$ cat src/rtl/sync_fifo_pkg.sv
// Configuration shared between the synchronous FIFO buffer and its stream-side adapter.
package sync_fifo_pkg;

  typedef enum int unsigned {
    FWFT_LAT = 0,
    STD_LAT  = 1
  } read_latency_t;

  localparam int unsigned OUT_BUF_DEPTH = 2;
  localparam int unsigned OUT_PTR_W     = $clog2(OUT_BUF_DEPTH);
  localparam int unsigned OUT_CNT_W     = $clog2(OUT_BUF_DEPTH + 1);

endpackage

$ cat src/rtl/sync_fifo_stream_adapter_if.sv
// FIFO read port plus valid/ready stream; master is the adapter, slave is FIFO + sink.
interface sync_fifo_stream_adapter_if
  import sync_fifo_pkg::*;
#(
  parameter int unsigned DATA_WIDTH = 32
);

  logic                  fifo_empty_i;
  logic                  fifo_read_o;
  logic [DATA_WIDTH-1:0] fifo_rd_data_i;
  logic                  m_valid_o;
  logic                  m_ready_i;
  logic [DATA_WIDTH-1:0] m_data_o;
  logic [OUT_CNT_W-1:0]  count_o;

  modport master (
    input  fifo_empty_i, fifo_rd_data_i, m_ready_i,
    output fifo_read_o, m_valid_o, m_data_o, count_o
  );

  modport slave (
    output fifo_empty_i, fifo_rd_data_i, m_ready_i,
    input  fifo_read_o, m_valid_o, m_data_o, count_o
  );

endinterface

$ cat src/rtl/fifo_stream_buf2.sv
// Two-entry circular output buffer: push at tail, pop at head, registered head data.
module fifo_stream_buf2
  import sync_fifo_pkg::*;
#(
  parameter int unsigned DATA_WIDTH = 32
) (
  input  logic                  clk_i,
  input  logic                  rst_i,
  input  logic                  clr_i,
  input  logic                  push_i,
  input  logic [DATA_WIDTH-1:0] push_data_i,
  input  logic                  pop_i,
  output logic [DATA_WIDTH-1:0] head_data_o,
  output logic [OUT_CNT_W-1:0]  count_o
);

  logic [DATA_WIDTH-1:0] mem_q [OUT_BUF_DEPTH];
  logic [OUT_PTR_W-1:0]  head_q, head_d;
  logic [OUT_PTR_W-1:0]  tail_q, tail_d;
  logic [OUT_CNT_W-1:0]  count_q, count_d;

  always_comb begin
    head_d  = head_q;
    tail_d  = tail_q;
    count_d = count_q;
    if (push_i) tail_d = tail_q + OUT_PTR_W'(1);
    if (pop_i)  head_d = head_q + OUT_PTR_W'(1);
    case ({push_i, pop_i})
      2'b10:   count_d = count_q + OUT_CNT_W'(1);
      2'b01:   count_d = count_q - OUT_CNT_W'(1);
      default: count_d = count_q;
    endcase
  end

  // Clear leaves storage alone; only reset has to zero the visible head data.
  always_ff @(posedge clk_i) begin
    if (rst_i) begin
      for (int unsigned i = 0; i < OUT_BUF_DEPTH; i++) mem_q[i] <= '0;
      head_q  <= '0;
      tail_q  <= '0;
      count_q <= '0;
    end else if (clr_i) begin
      head_q  <= '0;
      tail_q  <= '0;
      count_q <= '0;
    end else begin
      if (push_i) mem_q[tail_q] <= push_data_i;
      head_q  <= head_d;
      tail_q  <= tail_d;
      count_q <= count_d;
    end
  end

  always_ff @(posedge clk_i) begin
    if (!rst_i) assert (count_q <= OUT_CNT_W'(OUT_BUF_DEPTH));
  end

  assign head_data_o = mem_q[head_q];
  assign count_o     = count_q;

endmodule

$ cat src/rtl/sync_fifo_stream_adapter.sv
// Turns a FIFO read port (FWFT or 1-cycle latency) into a registered valid/ready stream.
module sync_fifo_stream_adapter
  import sync_fifo_pkg::*;
#(
  parameter int unsigned DATA_WIDTH   = 32,
  parameter int unsigned READ_LATENCY = 1
) (
  input  logic                        clk_i,
  input  logic                        rst_i,
  input  logic                        flush_i,
  sync_fifo_stream_adapter_if.master  bus
);

  localparam logic [OUT_CNT_W:0] DEPTH_L = (OUT_CNT_W + 1)'(OUT_BUF_DEPTH);

  if (READ_LATENCY != FWFT_LAT && READ_LATENCY != STD_LAT) begin : g_bad_latency
    $error("sync_fifo_stream_adapter: READ_LATENCY must be 0 or 1");
  end

  logic                  m_valid;
  logic                  pop;
  logic                  capture;
  logic                  inflight_q;
  logic                  fifo_read;
  logic [OUT_CNT_W:0]    occupancy;
  logic [OUT_CNT_W-1:0]  count;
  logic [DATA_WIDTH-1:0] head_data;

  assign m_valid = (count != '0);
  assign pop     = m_valid & bus.m_ready_i;

  // Counting this cycle's pop as free space keeps one word per cycle under ready.
  always_comb begin
    occupancy = {1'b0, count} + {{OUT_CNT_W{1'b0}}, inflight_q} - {{OUT_CNT_W{1'b0}}, pop};
    fifo_read = !rst_i && !flush_i && !bus.fifo_empty_i && (occupancy < DEPTH_L);
  end

  if (READ_LATENCY == STD_LAT) begin : g_std
    always_ff @(posedge clk_i) begin
      if (rst_i || flush_i) inflight_q <= 1'b0;
      else                  inflight_q <= fifo_read;
    end
    assign capture = inflight_q;
  end else begin : g_fwft
    assign inflight_q = 1'b0;
    assign capture    = fifo_read;
  end

  fifo_stream_buf2 #(
    .DATA_WIDTH (DATA_WIDTH)
  ) u_buf (
    .clk_i       (clk_i),
    .rst_i       (rst_i),
    .clr_i       (flush_i),
    .push_i      (capture),
    .push_data_i (bus.fifo_rd_data_i),
    .pop_i       (pop),
    .head_data_o (head_data),
    .count_o     (count)
  );

  assign bus.fifo_read_o = fifo_read;
  assign bus.m_valid_o   = m_valid;
  assign bus.m_data_o    = head_data;
  assign bus.count_o     = count;

endmodule

$ cat src/flat_wrapper.sv
// flat-port wrapper written by rule: the top's interface ports become plain ports
module sync_fifo_stream_adapter_flat import sync_fifo_pkg::*;
#(
  parameter int unsigned DATA_WIDTH   = 32,
  parameter int unsigned READ_LATENCY = 1
)
  (clk_i, rst_i, flush_i, bus_fifo_empty_i, bus_fifo_rd_data_i, bus_m_ready_i, bus_fifo_read_o, bus_m_valid_o, bus_m_data_o, bus_count_o);
  sync_fifo_stream_adapter_if #(.DATA_WIDTH(DATA_WIDTH)) bus_i ();
  input  logic clk_i;
  input  logic rst_i;
  input  logic flush_i;
  input wire logic [$bits(bus_i.fifo_empty_i)-1:0] bus_fifo_empty_i;
  input wire logic [$bits(bus_i.fifo_rd_data_i)-1:0] bus_fifo_rd_data_i;
  input wire logic [$bits(bus_i.m_ready_i)-1:0] bus_m_ready_i;
  output wire logic [$bits(bus_i.fifo_read_o)-1:0] bus_fifo_read_o;
  output wire logic [$bits(bus_i.m_valid_o)-1:0] bus_m_valid_o;
  output wire logic [$bits(bus_i.m_data_o)-1:0] bus_m_data_o;
  output wire logic [$bits(bus_i.count_o)-1:0] bus_count_o;
  assign bus_i.fifo_empty_i = bus_fifo_empty_i;
  assign bus_i.fifo_rd_data_i = bus_fifo_rd_data_i;
  assign bus_i.m_ready_i = bus_m_ready_i;
  assign bus_fifo_read_o = bus_i.fifo_read_o;
  assign bus_m_valid_o = bus_i.m_valid_o;
  assign bus_m_data_o = bus_i.m_data_o;
  assign bus_count_o = bus_i.count_o;
  sync_fifo_stream_adapter #(.DATA_WIDTH(DATA_WIDTH), .READ_LATENCY(READ_LATENCY)) u_core (.clk_i(clk_i), .rst_i(rst_i), .flush_i(flush_i), .bus(bus_i));
endmodule
$ cat config.mk
export PLATFORM = ihp-sg13g2
export DESIGN_NAME = sync_fifo_stream_adapter_flat
export DESIGN_NICKNAME = d
export VERILOG_FILES = /design/src/rtl/sync_fifo_pkg.sv /design/src/rtl/sync_fifo_stream_adapter_if.sv /design/src/rtl/fifo_stream_buf2.sv /design/src/rtl/sync_fifo_stream_adapter.sv /design/src/flat_wrapper.sv
export SDC_FILE = /design/constraint.sdc
export NUM_CORES = 1
export LEC_CHECK = 0
export BUFFER_PORTS_ARGS = -buffer_cell sg13g2_buf_2
export CORE_MARGIN = 20
export CORE_UTILIZATION = 55
export CTS_CLUSTER_DIAMETER = 120
export DETAILED_ROUTE_END_ITERATION = 6
export PLACE_DENSITY = 0.93
export SYNTH_ARGS = -nofsm -noshare
export SYNTH_HDL_FRONTEND = slang
export SYNTH_SLANG_ARGS = --single-unit
$ cat constraint.sdc
create_clock -name clk_i -period 1 [get_ports clk_i]
set_clock_uncertainty 0.15 [all_clocks]
set_input_delay 0.05 -clock clk_i [delete_from_list [all_inputs] [get_ports clk_i]]
set_output_delay 0.05 -clock clk_i [all_outputs]
set_load 0.01 [all_outputs]
[After elaboration in Yosys (flattened, before gate mapping)]
Memory sizes are Yosys's and may differ from the RTL's. A register that Yosys moved wholly into a read port is not among the register bits.
Index checks and enable logic that the tools add are counted.
Storage, ports and cells
  register bits after elaboration: 5
  memory bits (writable): 64
  input bits: 37
  output and inout port bits: 36
  logic and storage cells: 38
  memories kept: 1
Cells by class
  add/subtract/negate cells: 6
  order comparisons: 1
  equal/unequal tests: 2
  muxes and demuxes: 12
  bitwise gates (word level): 1
  reduce and logical (&&, ||, !) cells: 11
Memories
  u_core.u_buf.mem_q: depth 2, width 32, rd ports 1, clocked after memory_dff 1, wr ports 2, RTL line fifo_stream_buf2.sv:17  | logic [DATA_WIDTH-1:0] mem_q [OUT_BUF_DEPTH];
Operators by type and width (count)
  $mux W32: 1
  $reduce_or A32 Y1: 1
  $mux W1: 10
  $pmux W2 S2: 1
  $reduce_bool A2 Y1: 2
  $add A2 B1 Y3: 1
  $logic_and A1 B1 Y1: 3
  $logic_not A1 Y1: 3
  $lt A3 B2 Y1 const B: 1
  $sub A3 B1 Y3: 1
  $add A1 B1 Y1 const B: 2
  $add A2 B1 Y2 const B: 1
  $eq A2 B1 Y1 const B: 1
  $eq A2 B2 Y1 const B: 1
  $reduce_or A2 Y1: 1
  $sub A2 B1 Y2 const B: 1
  $and A1 B1 Y1: 1
  $logic_or A1 B1 Y1: 1

[Longest topological paths before layout]
Gate-level depths: netlist of the first run.
  depth in word-level cells: 6
  gate-level depth with buffers: 5
  depth with buffers taken out: 3

[Modules after synthesis]
A second synthesis of the first run with hierarchy kept.
Unflattened totals
  cells, all modules: 362
  area, all modules: 6738.6 µm²
By module, submodules not included
  fifo_stream_buf2: times used 1, cells an instance 350, area an instance 6593.5 µm², sequential area each 3380.2 µm²
  sync_fifo_stream_adapter: times used 1, cells an instance 12, area an instance 145.2 µm², sequential area each 49.0 µm²

[Least setup slack after synthesis of the first run]
OpenSTA, ideal clock, no wires.
  kind: reg2reg
  start point: register u_core.inflight_q (netlist: u_core.capture)
  end point: memory u_core.u_buf.mem_q[0][0]
  setup time: 118 ps
  data arrival time: 633 ps
  data required time: 732 ps
  slack: 99 ps
  cell stages (with the launch flop): 5
  buffers on the path: 2
  period minus slack after synthesis: 901 ps
  cells stage by stage: dfrbpq_1 -> nand3b_1 -> buf_4 -> buf_8 -> mux2_1
RTL lines
  from (decl): RTL line sync_fifo_stream_adapter.sv:23  | logic inflight_q;
  from (signal assigned): RTL line sync_fifo_stream_adapter.sv:41  | else inflight_q <= fifo_read;
  to (decl): RTL line fifo_stream_buf2.sv:17

[Worst setup path in the final report of the first run]
  start point: register u_core.u_buf.count_q[0] (netlist: u_core.u_buf.count_o[0])
  end point: output bus_fifo_read_o
Between the ends
  cells in the longest elaborated chain, start to end: 5
RTL lines
  from (decl): RTL line fifo_stream_buf2.sv:20  | logic [OUT_CNT_W-1:0] count_q, count_d;
  from (signal assigned): RTL line fifo_stream_buf2.sv:50  | count_q <= count_d;
  parallel branches: the longest is 2 deep, another holds $add A2 B1 Y3
  $sub A3 B1 Y3 *: RTL line sync_fifo_stream_adapter.sv:34  | occupancy = {1'b0, count} + {{OUT_CNT_W{1'b0}}, inflight_q} - {{OUT_CNT_W{1'b0}}, pop};
  $lt A3 B2 Y1 *: RTL line sync_fifo_stream_adapter.sv:35  | fifo_read = !rst_i && !flush_i && !bus.fifo_empty_i && (occupancy < DEPTH_L);
  $logic_and A1 B1 Y1 *: RTL line sync_fifo_stream_adapter.sv:35
  to (decl): RTL line flat_wrapper.sv:15  | output wire logic [$bits(bus_i.fifo_read_o)-1:0] bus_fifo_read_o;
Mark *: on every way between the ends.

==> results by group, run 1 <==
Run status
  – Status: finished with violations
  – Failing checks: fanout limit, setup timing

Power and ir drop
  – Switching share of power: between 10% and 20%
  – Switching Power: roughly 950 µW
  – Flop pwr share: approximately 62%
  – Clock power share: around 33%
  – Power share of the combinational group: approximately 5.7%
  – P_int: around 5.3 mW
  – Power density over the cells: just under 700 nW/µm²
  – VDD IR max: 5650 µV
  – Overall Power: about 6.2 mW
  – Pleak: about 200 nW

Timing
  – Tmin final: 1.17 ns
  – Fin worst setup slack: -0.171 ns
  – Max-fanout violation count: 1
  – Crit share post-route: 117%
  – Slew margin rel.: just over 90%
  – Hold slack: 0.0140 ns
  – F_max: about 0.85 GHz
  – RSZ-0062 raised after global routing: true
  – Final Max Tran Viols: 0
  – Final Setup Violations: 33
  – Worst-margin pin slew: between 0.15 and 0.2 ns
  – Fin. Hold Viols: 0
  – Final setup TNS: -4.84 ns

Yosys
  – Most area-hungry cell type in the Yosys netlist: dfrbpq_1
  – Yosys top cell area share: 54.8%
  – Synthesis warning total: 1
  – Synth top cells by count: mux2_1 (97), dfrbpq_1 (70), nor2b_1 (64)
  – Seq/Total Area, Yosys: between 50 and 60%
  – Avg Inst Size Synth: 22.8 µm²
  – Cells after synthesis: between 200 and 300
  – Largest cells by area after synthesis: dfrbpq_1 (55%), mux2_1 (28%), nor2b_1 (9.3%)
  – Unique masters post-synth: 22
  – FF+latch count, synth: 70
  – Count leader, synth: mux2_1
  – Synth Flop Type: dfrbpq_1
  – Syn Std Cell Area: between 6000 and 7000 µm²

Floorplan
  – Core ar.: 10800 µm²
  – Die Y: between 100 and 150 µm
  – I/O pin total: 73
  – Tapcell count: 0
  – Initial Util: 57.9%
  – Die Wd: ~150 µm
  – Row count: 27
  – Die footprint: roughly 22000 µm²

Drt
  – Detailed Routing Iterations Pass 1: 4
  – Metal4 wire length: between 200 and 300 µm
  – Via density: about 5.2
  – Aggregate routed wire length: 12.8 mm
  – Final ANT Viol Nets: 0
  – Metal3 wire len: ~4.6 mm
  – Starting DRC count in detailed routing: ~130
  – Via count: approximately 2600
  – Routed WL per cell: between 20 and 30 µm
  – Metal2 WL: 7.93 mm
  – Highest metal used: Metal4
  – Residual DRC: 0

Worst setup path
  – Crit Path Category: reg2out
  – Maximum cell stage delay along the critical path: ~0.2 ns
  – Startpoint class of the critical path: flip-flop
  – Critical path arrival: 0.97 ns
  – Critical Path End Type: output pin
  – Critical path's top delay family: compound AO/OA/AOI/OAI gates
  – CP max FO: 4
  – Buf/Inv on CP: 1
  – FF-to-FF setup slack: 0.01 ns
  – Worst endpoint required time: roughly 0.8 ns
  – Slowest-stage cell, CP: dfrbpq_2
  – Crit path cell chain: nand2b_1 -> a21o_1 -> a21oi_2 -> buf_2

Clock tree
  – Clock Latency Late Sink: roughly 0.33 ns
  – Clock tree buffer depth: 2
  – Htree depth: 4
  – Total clock sinks: 70
  – Root Buffer: buf_4
  – Reg clk slew, reported paths: approximately 0.03 ns
  – CTS Buf Count: 17
  – CTS tree: done

Final layout
  – Antenna Cells: 0
  – Final core utilization: 82.7%
  – Non-filler instance count after layout: 505
  – Ratio of cells with drive above 1 in the final layout: 24.4%
  – Nets@finish: 534
  – Area grow syn2layout: 42.9%
  – Final Cell Area: 8950 µm²

Run
  – Max_cap viols: 0

Place
  – Cell Area, Placed: around 7600 µm²
  – GP Congestion: 0.523
  – Place WS: roughly 0.0023 ns
  – Number of port buffers: 72
  – Hpwl dp: around 8.8 mm
  – Placed Instances: between 400 and 500

Global routing
  – Initial antenna violation count: 0
  – First-pass GRT wire length: roughly 19 mm
  – GR Util All Layers: about 8.0%
  – Largest net degree at the start of global routing: 17
  – GRT overflow: 0
  – Vias in the first global route: 2804

Min path
  – Worst hold path class: in2reg
worst reg2reg max path: cells and delay by family (launching register included):
family / cells / stage delay (ns)
mux: 1 / 0.19
compound gates: 1 / 0.14
flops: 1 / 0.20
simple gates: 1 / 0.11
buf+inv: 1 / 0.09
path summary, 6_finish.rpt:
path                                 from  depth (start not counted)                       end
setup / recovery  u_core.u_buf.count_o[0]                          4           bus_fifo_read_o
hold / removal                    flush_i                          5  u_core.u_buf.mem_q[0][9]
setup reg to reg  u_core.u_buf.count_o[0]                          4   u_core.u_buf.count_o[0]
hold reg to reg       u_core.u_buf.head_q                          2                 flip-flop
power groups by stage:
stage               Clock [mW]  Combinational (mW)  Sequential (mW)
finish                    2.03               0.355             3.84
global route              2.15               0.383             3.84
CTS                       2.04               0.336             3.84
detailed placement           0               0.236             3.88
global placement             0               0.231             3.88
floorplan                    0               0.125             3.87
final cells by class:
| type | instances | area (µm²) |
|---|---|---|
| Fill cell | 368 | 1870 |
| Tie cell | 70 | 508 |
| Inverter | 1 | 5.44 |
| Multi-Input combinational cell | 184 | 2580 |
| Sequential cell | 70 | 3440 |
| Clock inverter | 10 | 54.4 |
| Timing Repair Buffer | 153 | 1980 |
| Clock buffer | 17 | 392 |
flip-flops by register name, summed over array words and instances (netlist names), named ones only:
register,count
u_core.u_buf.tail_q,1
u_core.capture,1
u_core.u_buf.mem_q,64
u_core.u_buf.count_o,2
u_core.u_buf.head_q,1
cells in the final DEF, fill, tap and decap left out, drive strengths merged, types with 2 or more instances in the layout:
cell / n
dfrbpq: 70
mux2: 97
tiehi: 70
nand2: 2
and2: 4
nor2b: 64
dlygate4sd3: 39
inv: 11
nand2b: 3
o21ai: 2
or2: 2
a21oi: 2
buf: 130
cells by family after synthesis:
group,Yosys count,share of synthesized area (%)
XOR/XNOR,2,0.463
AO/OA/AOI/OAI,5,0.782
AND/OR/NAND/NOR,80,11.7
other,1,0.116
multiplexers,97,28.1
flip-flops,70,54.8
buffers and inverters,20,4.08
per-layer routing:
layer	up-vias	track usage (%)
Metal1	1381	-
Metal2	1194	23.1
Metal4	0	0.193
Metal3	41	10.5
Metal5	-	0
repair_timing:
item,CTS,global route
pin swaps,0,2
hold endpoints to repair,70,1
hold buffers,39,1
resized for setup,11,14
setup buffers,6,3
setup endpoints to repair,40,88
cloned,0,0
Power figures use the tool's default switching activity.
==> run 2, diff against run 1 <==
Settings changed: REMOVE_ABC_BUFFERS from default to 1.
==> run 2 against run 1 <==
Effect of this change:
- the run ends with hold timing, fanout limit, setup timing unresolved
- first-iteration DRC count up 6.8%
- setup slack lost 0.016 ns
- fmax down 1.4%
- register-to-register slack lost 0.08 ns
- final area decreased by 1.2%
- non-clock buffer count is 5 higher
- die area unchanged
- utilization down 0.97 points
- critical path type unchanged
- highest routed layer unchanged
==> results by group, run 2 (same netlist as run 1, synthesis figures left out) <==
Run status
  – Status: finished with violations
  – Failing checks: hold timing, fanout limit, setup timing

Final layout
  – Sequential cell area: around 3400 µm²
  – Final Cell Area: 8850 µm²
  – Reg with most FFs: u_core.u_buf.mem_q
  – Ratio of cells with drive above 1 in the final layout: between 20% and 30%
  – Fillers: roughly 380
  – Non-filler instance count after layout: about 500
  – Nets@finish: between 500 and 600
  – Final core utilization: between 80% and 90%
  – Antenna Cells: 0
  – Area grow syn2layout: 41.3%
  – Multi-input gate area: 2590 µm²
  – Most common cell after layout, fill and taps aside: mux2_1
  – Max reg flops: 64
  – Most frequent cells in the layout: mux2_1 (97), buf_2 (84), tiehi (70), dfrbpq_1 (67), nor2b_1 (64)

Timing
  – Fin. Hold Viols: 6
  – Worst-margin pin slew: ~0.20 ns
  – Final Setup Violations: 35
  – Fin worst setup slack: -0.187 ns
  – Final Max Tran Viols: 0
  – Max-fanout violation count: 1
  – Crit share post-route: 119%
  – Slew margin rel.: between 90 and 100%
  – RSZ-0062 raised after global routing: true
  – Tmin final: 1.19 ns
  – F_max: between 0.8 and 0.9 GHz
  – Hold slack: -0.164 ns

Worst setup path
  – Critical path arrival: 0.99 ns
  – Crit path cell chain: nand2b_2 -> a21o_1 -> a21oi_2 -> buf_2
  – Crit path depth: 4
  – CP max FO: 4
  – Worst endpoint required time: 0.80 ns
  – Critical path's top delay family: compound AO/OA/AOI/OAI gates
  – Startpoint class of the critical path: flip-flop
  – Maximum cell stage delay along the critical path: approximately 0.2 ns
  – Slowest-stage cell, CP: dfrbpq_2
  – Critical Path End Type: output pin
  – Crit Path Category: reg2out
  – Buf/Inv on CP: 1
  – R2R depth: 5

Global routing
  – Largest net degree at the start of global routing: 17
  – GR Util All Layers: between 8 and 9%
  – Vias in the first global route: 2796
  – GRT overflow: 0
  – Initial antenna violation count: 0
  – First-pass GRT wire length: 19.4 mm

Clock tree
  – Clock Latency Late Sink: about 0.34 ns
  – CTS tree: done
  – CTS Buf Count: 17
  – Total clock sinks: 70
  – Number of hold buffers added after cts: 34
  – Root Buffer: buf_4
  – Clock tree buffer depth: 2
  – Reg clk slew, reported paths: ~0.03 ns
  – Htree depth: 4

Power and ir drop
  – Power density over the cells: 701 nW/µm²
  – VDD IR max: between 8000 and 9000 µV
  – Overall Power: slightly above 6 mW
  – Pleak: a little over 200 nW

Floorplan
  – Row count: 27
  – Initial Util: a little under 60%
  – Die Y: around 150 µm
  – Core ar.: between 10000 and 15000 µm²
  – I/O pin total: 73
  – Die footprint: roughly 22000 µm²
  – Tapcell count: 0
  – Die Wd: 147 µm

Place
  – Hpwl dp: 8.73 mm
  – Placed Instances: roughly 430
  – Place WS: -0.00900 ns
  – GP Congestion: slightly above 0.5
  – Number of port buffers: between 70 and 80
  – Cell Area, Placed: between 7000 and 8000 µm²

Drt
  – Final ANT Viol Nets: 0
  – Starting DRC count in detailed routing: 141
  – Via count: between 2000 and 3000
  – Routed WL per cell: 24.9 µm
  – Residual DRC: 0
  – Detailed Routing Iterations Pass 1: 4
  – Via density: ~5.1
  – Aggregate routed wire length: between 10 and 15 mm

Run
  – Max_cap viols: 0

Min path
  – Worst hold path class: in2reg
  – Worst Hold Depth: 3
==> run 2: timing repair <==
| item | 4_1_cts | 5_1_grt |
|---|---|---|
| hold endpoints to repair | 70 | 6 |
| pin swaps | 0 | 2 |
| setup buffers | 9 | 10 |
| setup endpoints to repair | 33 | 63 |
| resized for setup | 12 | 16 |
==> run 2: final timing paths <==
kind                                               from                 endpoint  slack (ns)
worst max-delay path            u_core.u_buf.count_o[0]          bus_fifo_read_o       -0.19
worst min-delay path                            flush_i  u_core.u_buf.count_o[0]       -0.16
worst max register to register  u_core.u_buf.count_o[0]  u_core.u_buf.count_o[0]       -0.07
worst min register to register      u_core.u_buf.tail_q      u_core.u_buf.tail_q        0.20
==> run 2: routing by layer <==
metal	track usage, %	routed length (µm)	up-vias
Metal5	0	0	-
Metal4	0	215	0
Metal3	11.5	4910	42
Metal2	22.9	7570	1152
Metal1	-	-	1388
==> run 2: where the power goes <==
group	switching (mW)	internal (mW)
clock	0.778	1.24
sequential	0.0117	3.83
combinational	0.149	0.199
total	0.938	5.26
==> run 2: stage by stage <==
step | setup TNS [ns] | hold slack (ns)
final | -5.47 | -0.164
after global routing | -7.74 | -0.178
after CTS | -5.90 | -0.192
after detailed placement | -0.0519 | 0.103
after global placement | 0 | 0.0995
after floorplan | -56.94 | 0.0233
==> run 2: final cells by class <==
type,instances,share of cell area [%]
Sequential cell,70,38.8
Multi-Input combinational cell,184,29.2
Timing Repair Buffer,158,21.1
Tie cell,70,5.74
Clock buffer,17,4.43
Clock inverter,10,0.615
Inverter,1,0.0615
==> run 2: worst reg2reg max path: cells and delay by family, from the launching register on <==
kind            cells  stage delay (ns)
buf+inv             2             0.15
flops               1             0.20
mux                 1             0.19
compound gates      1             0.14
simple gates        1             0.13
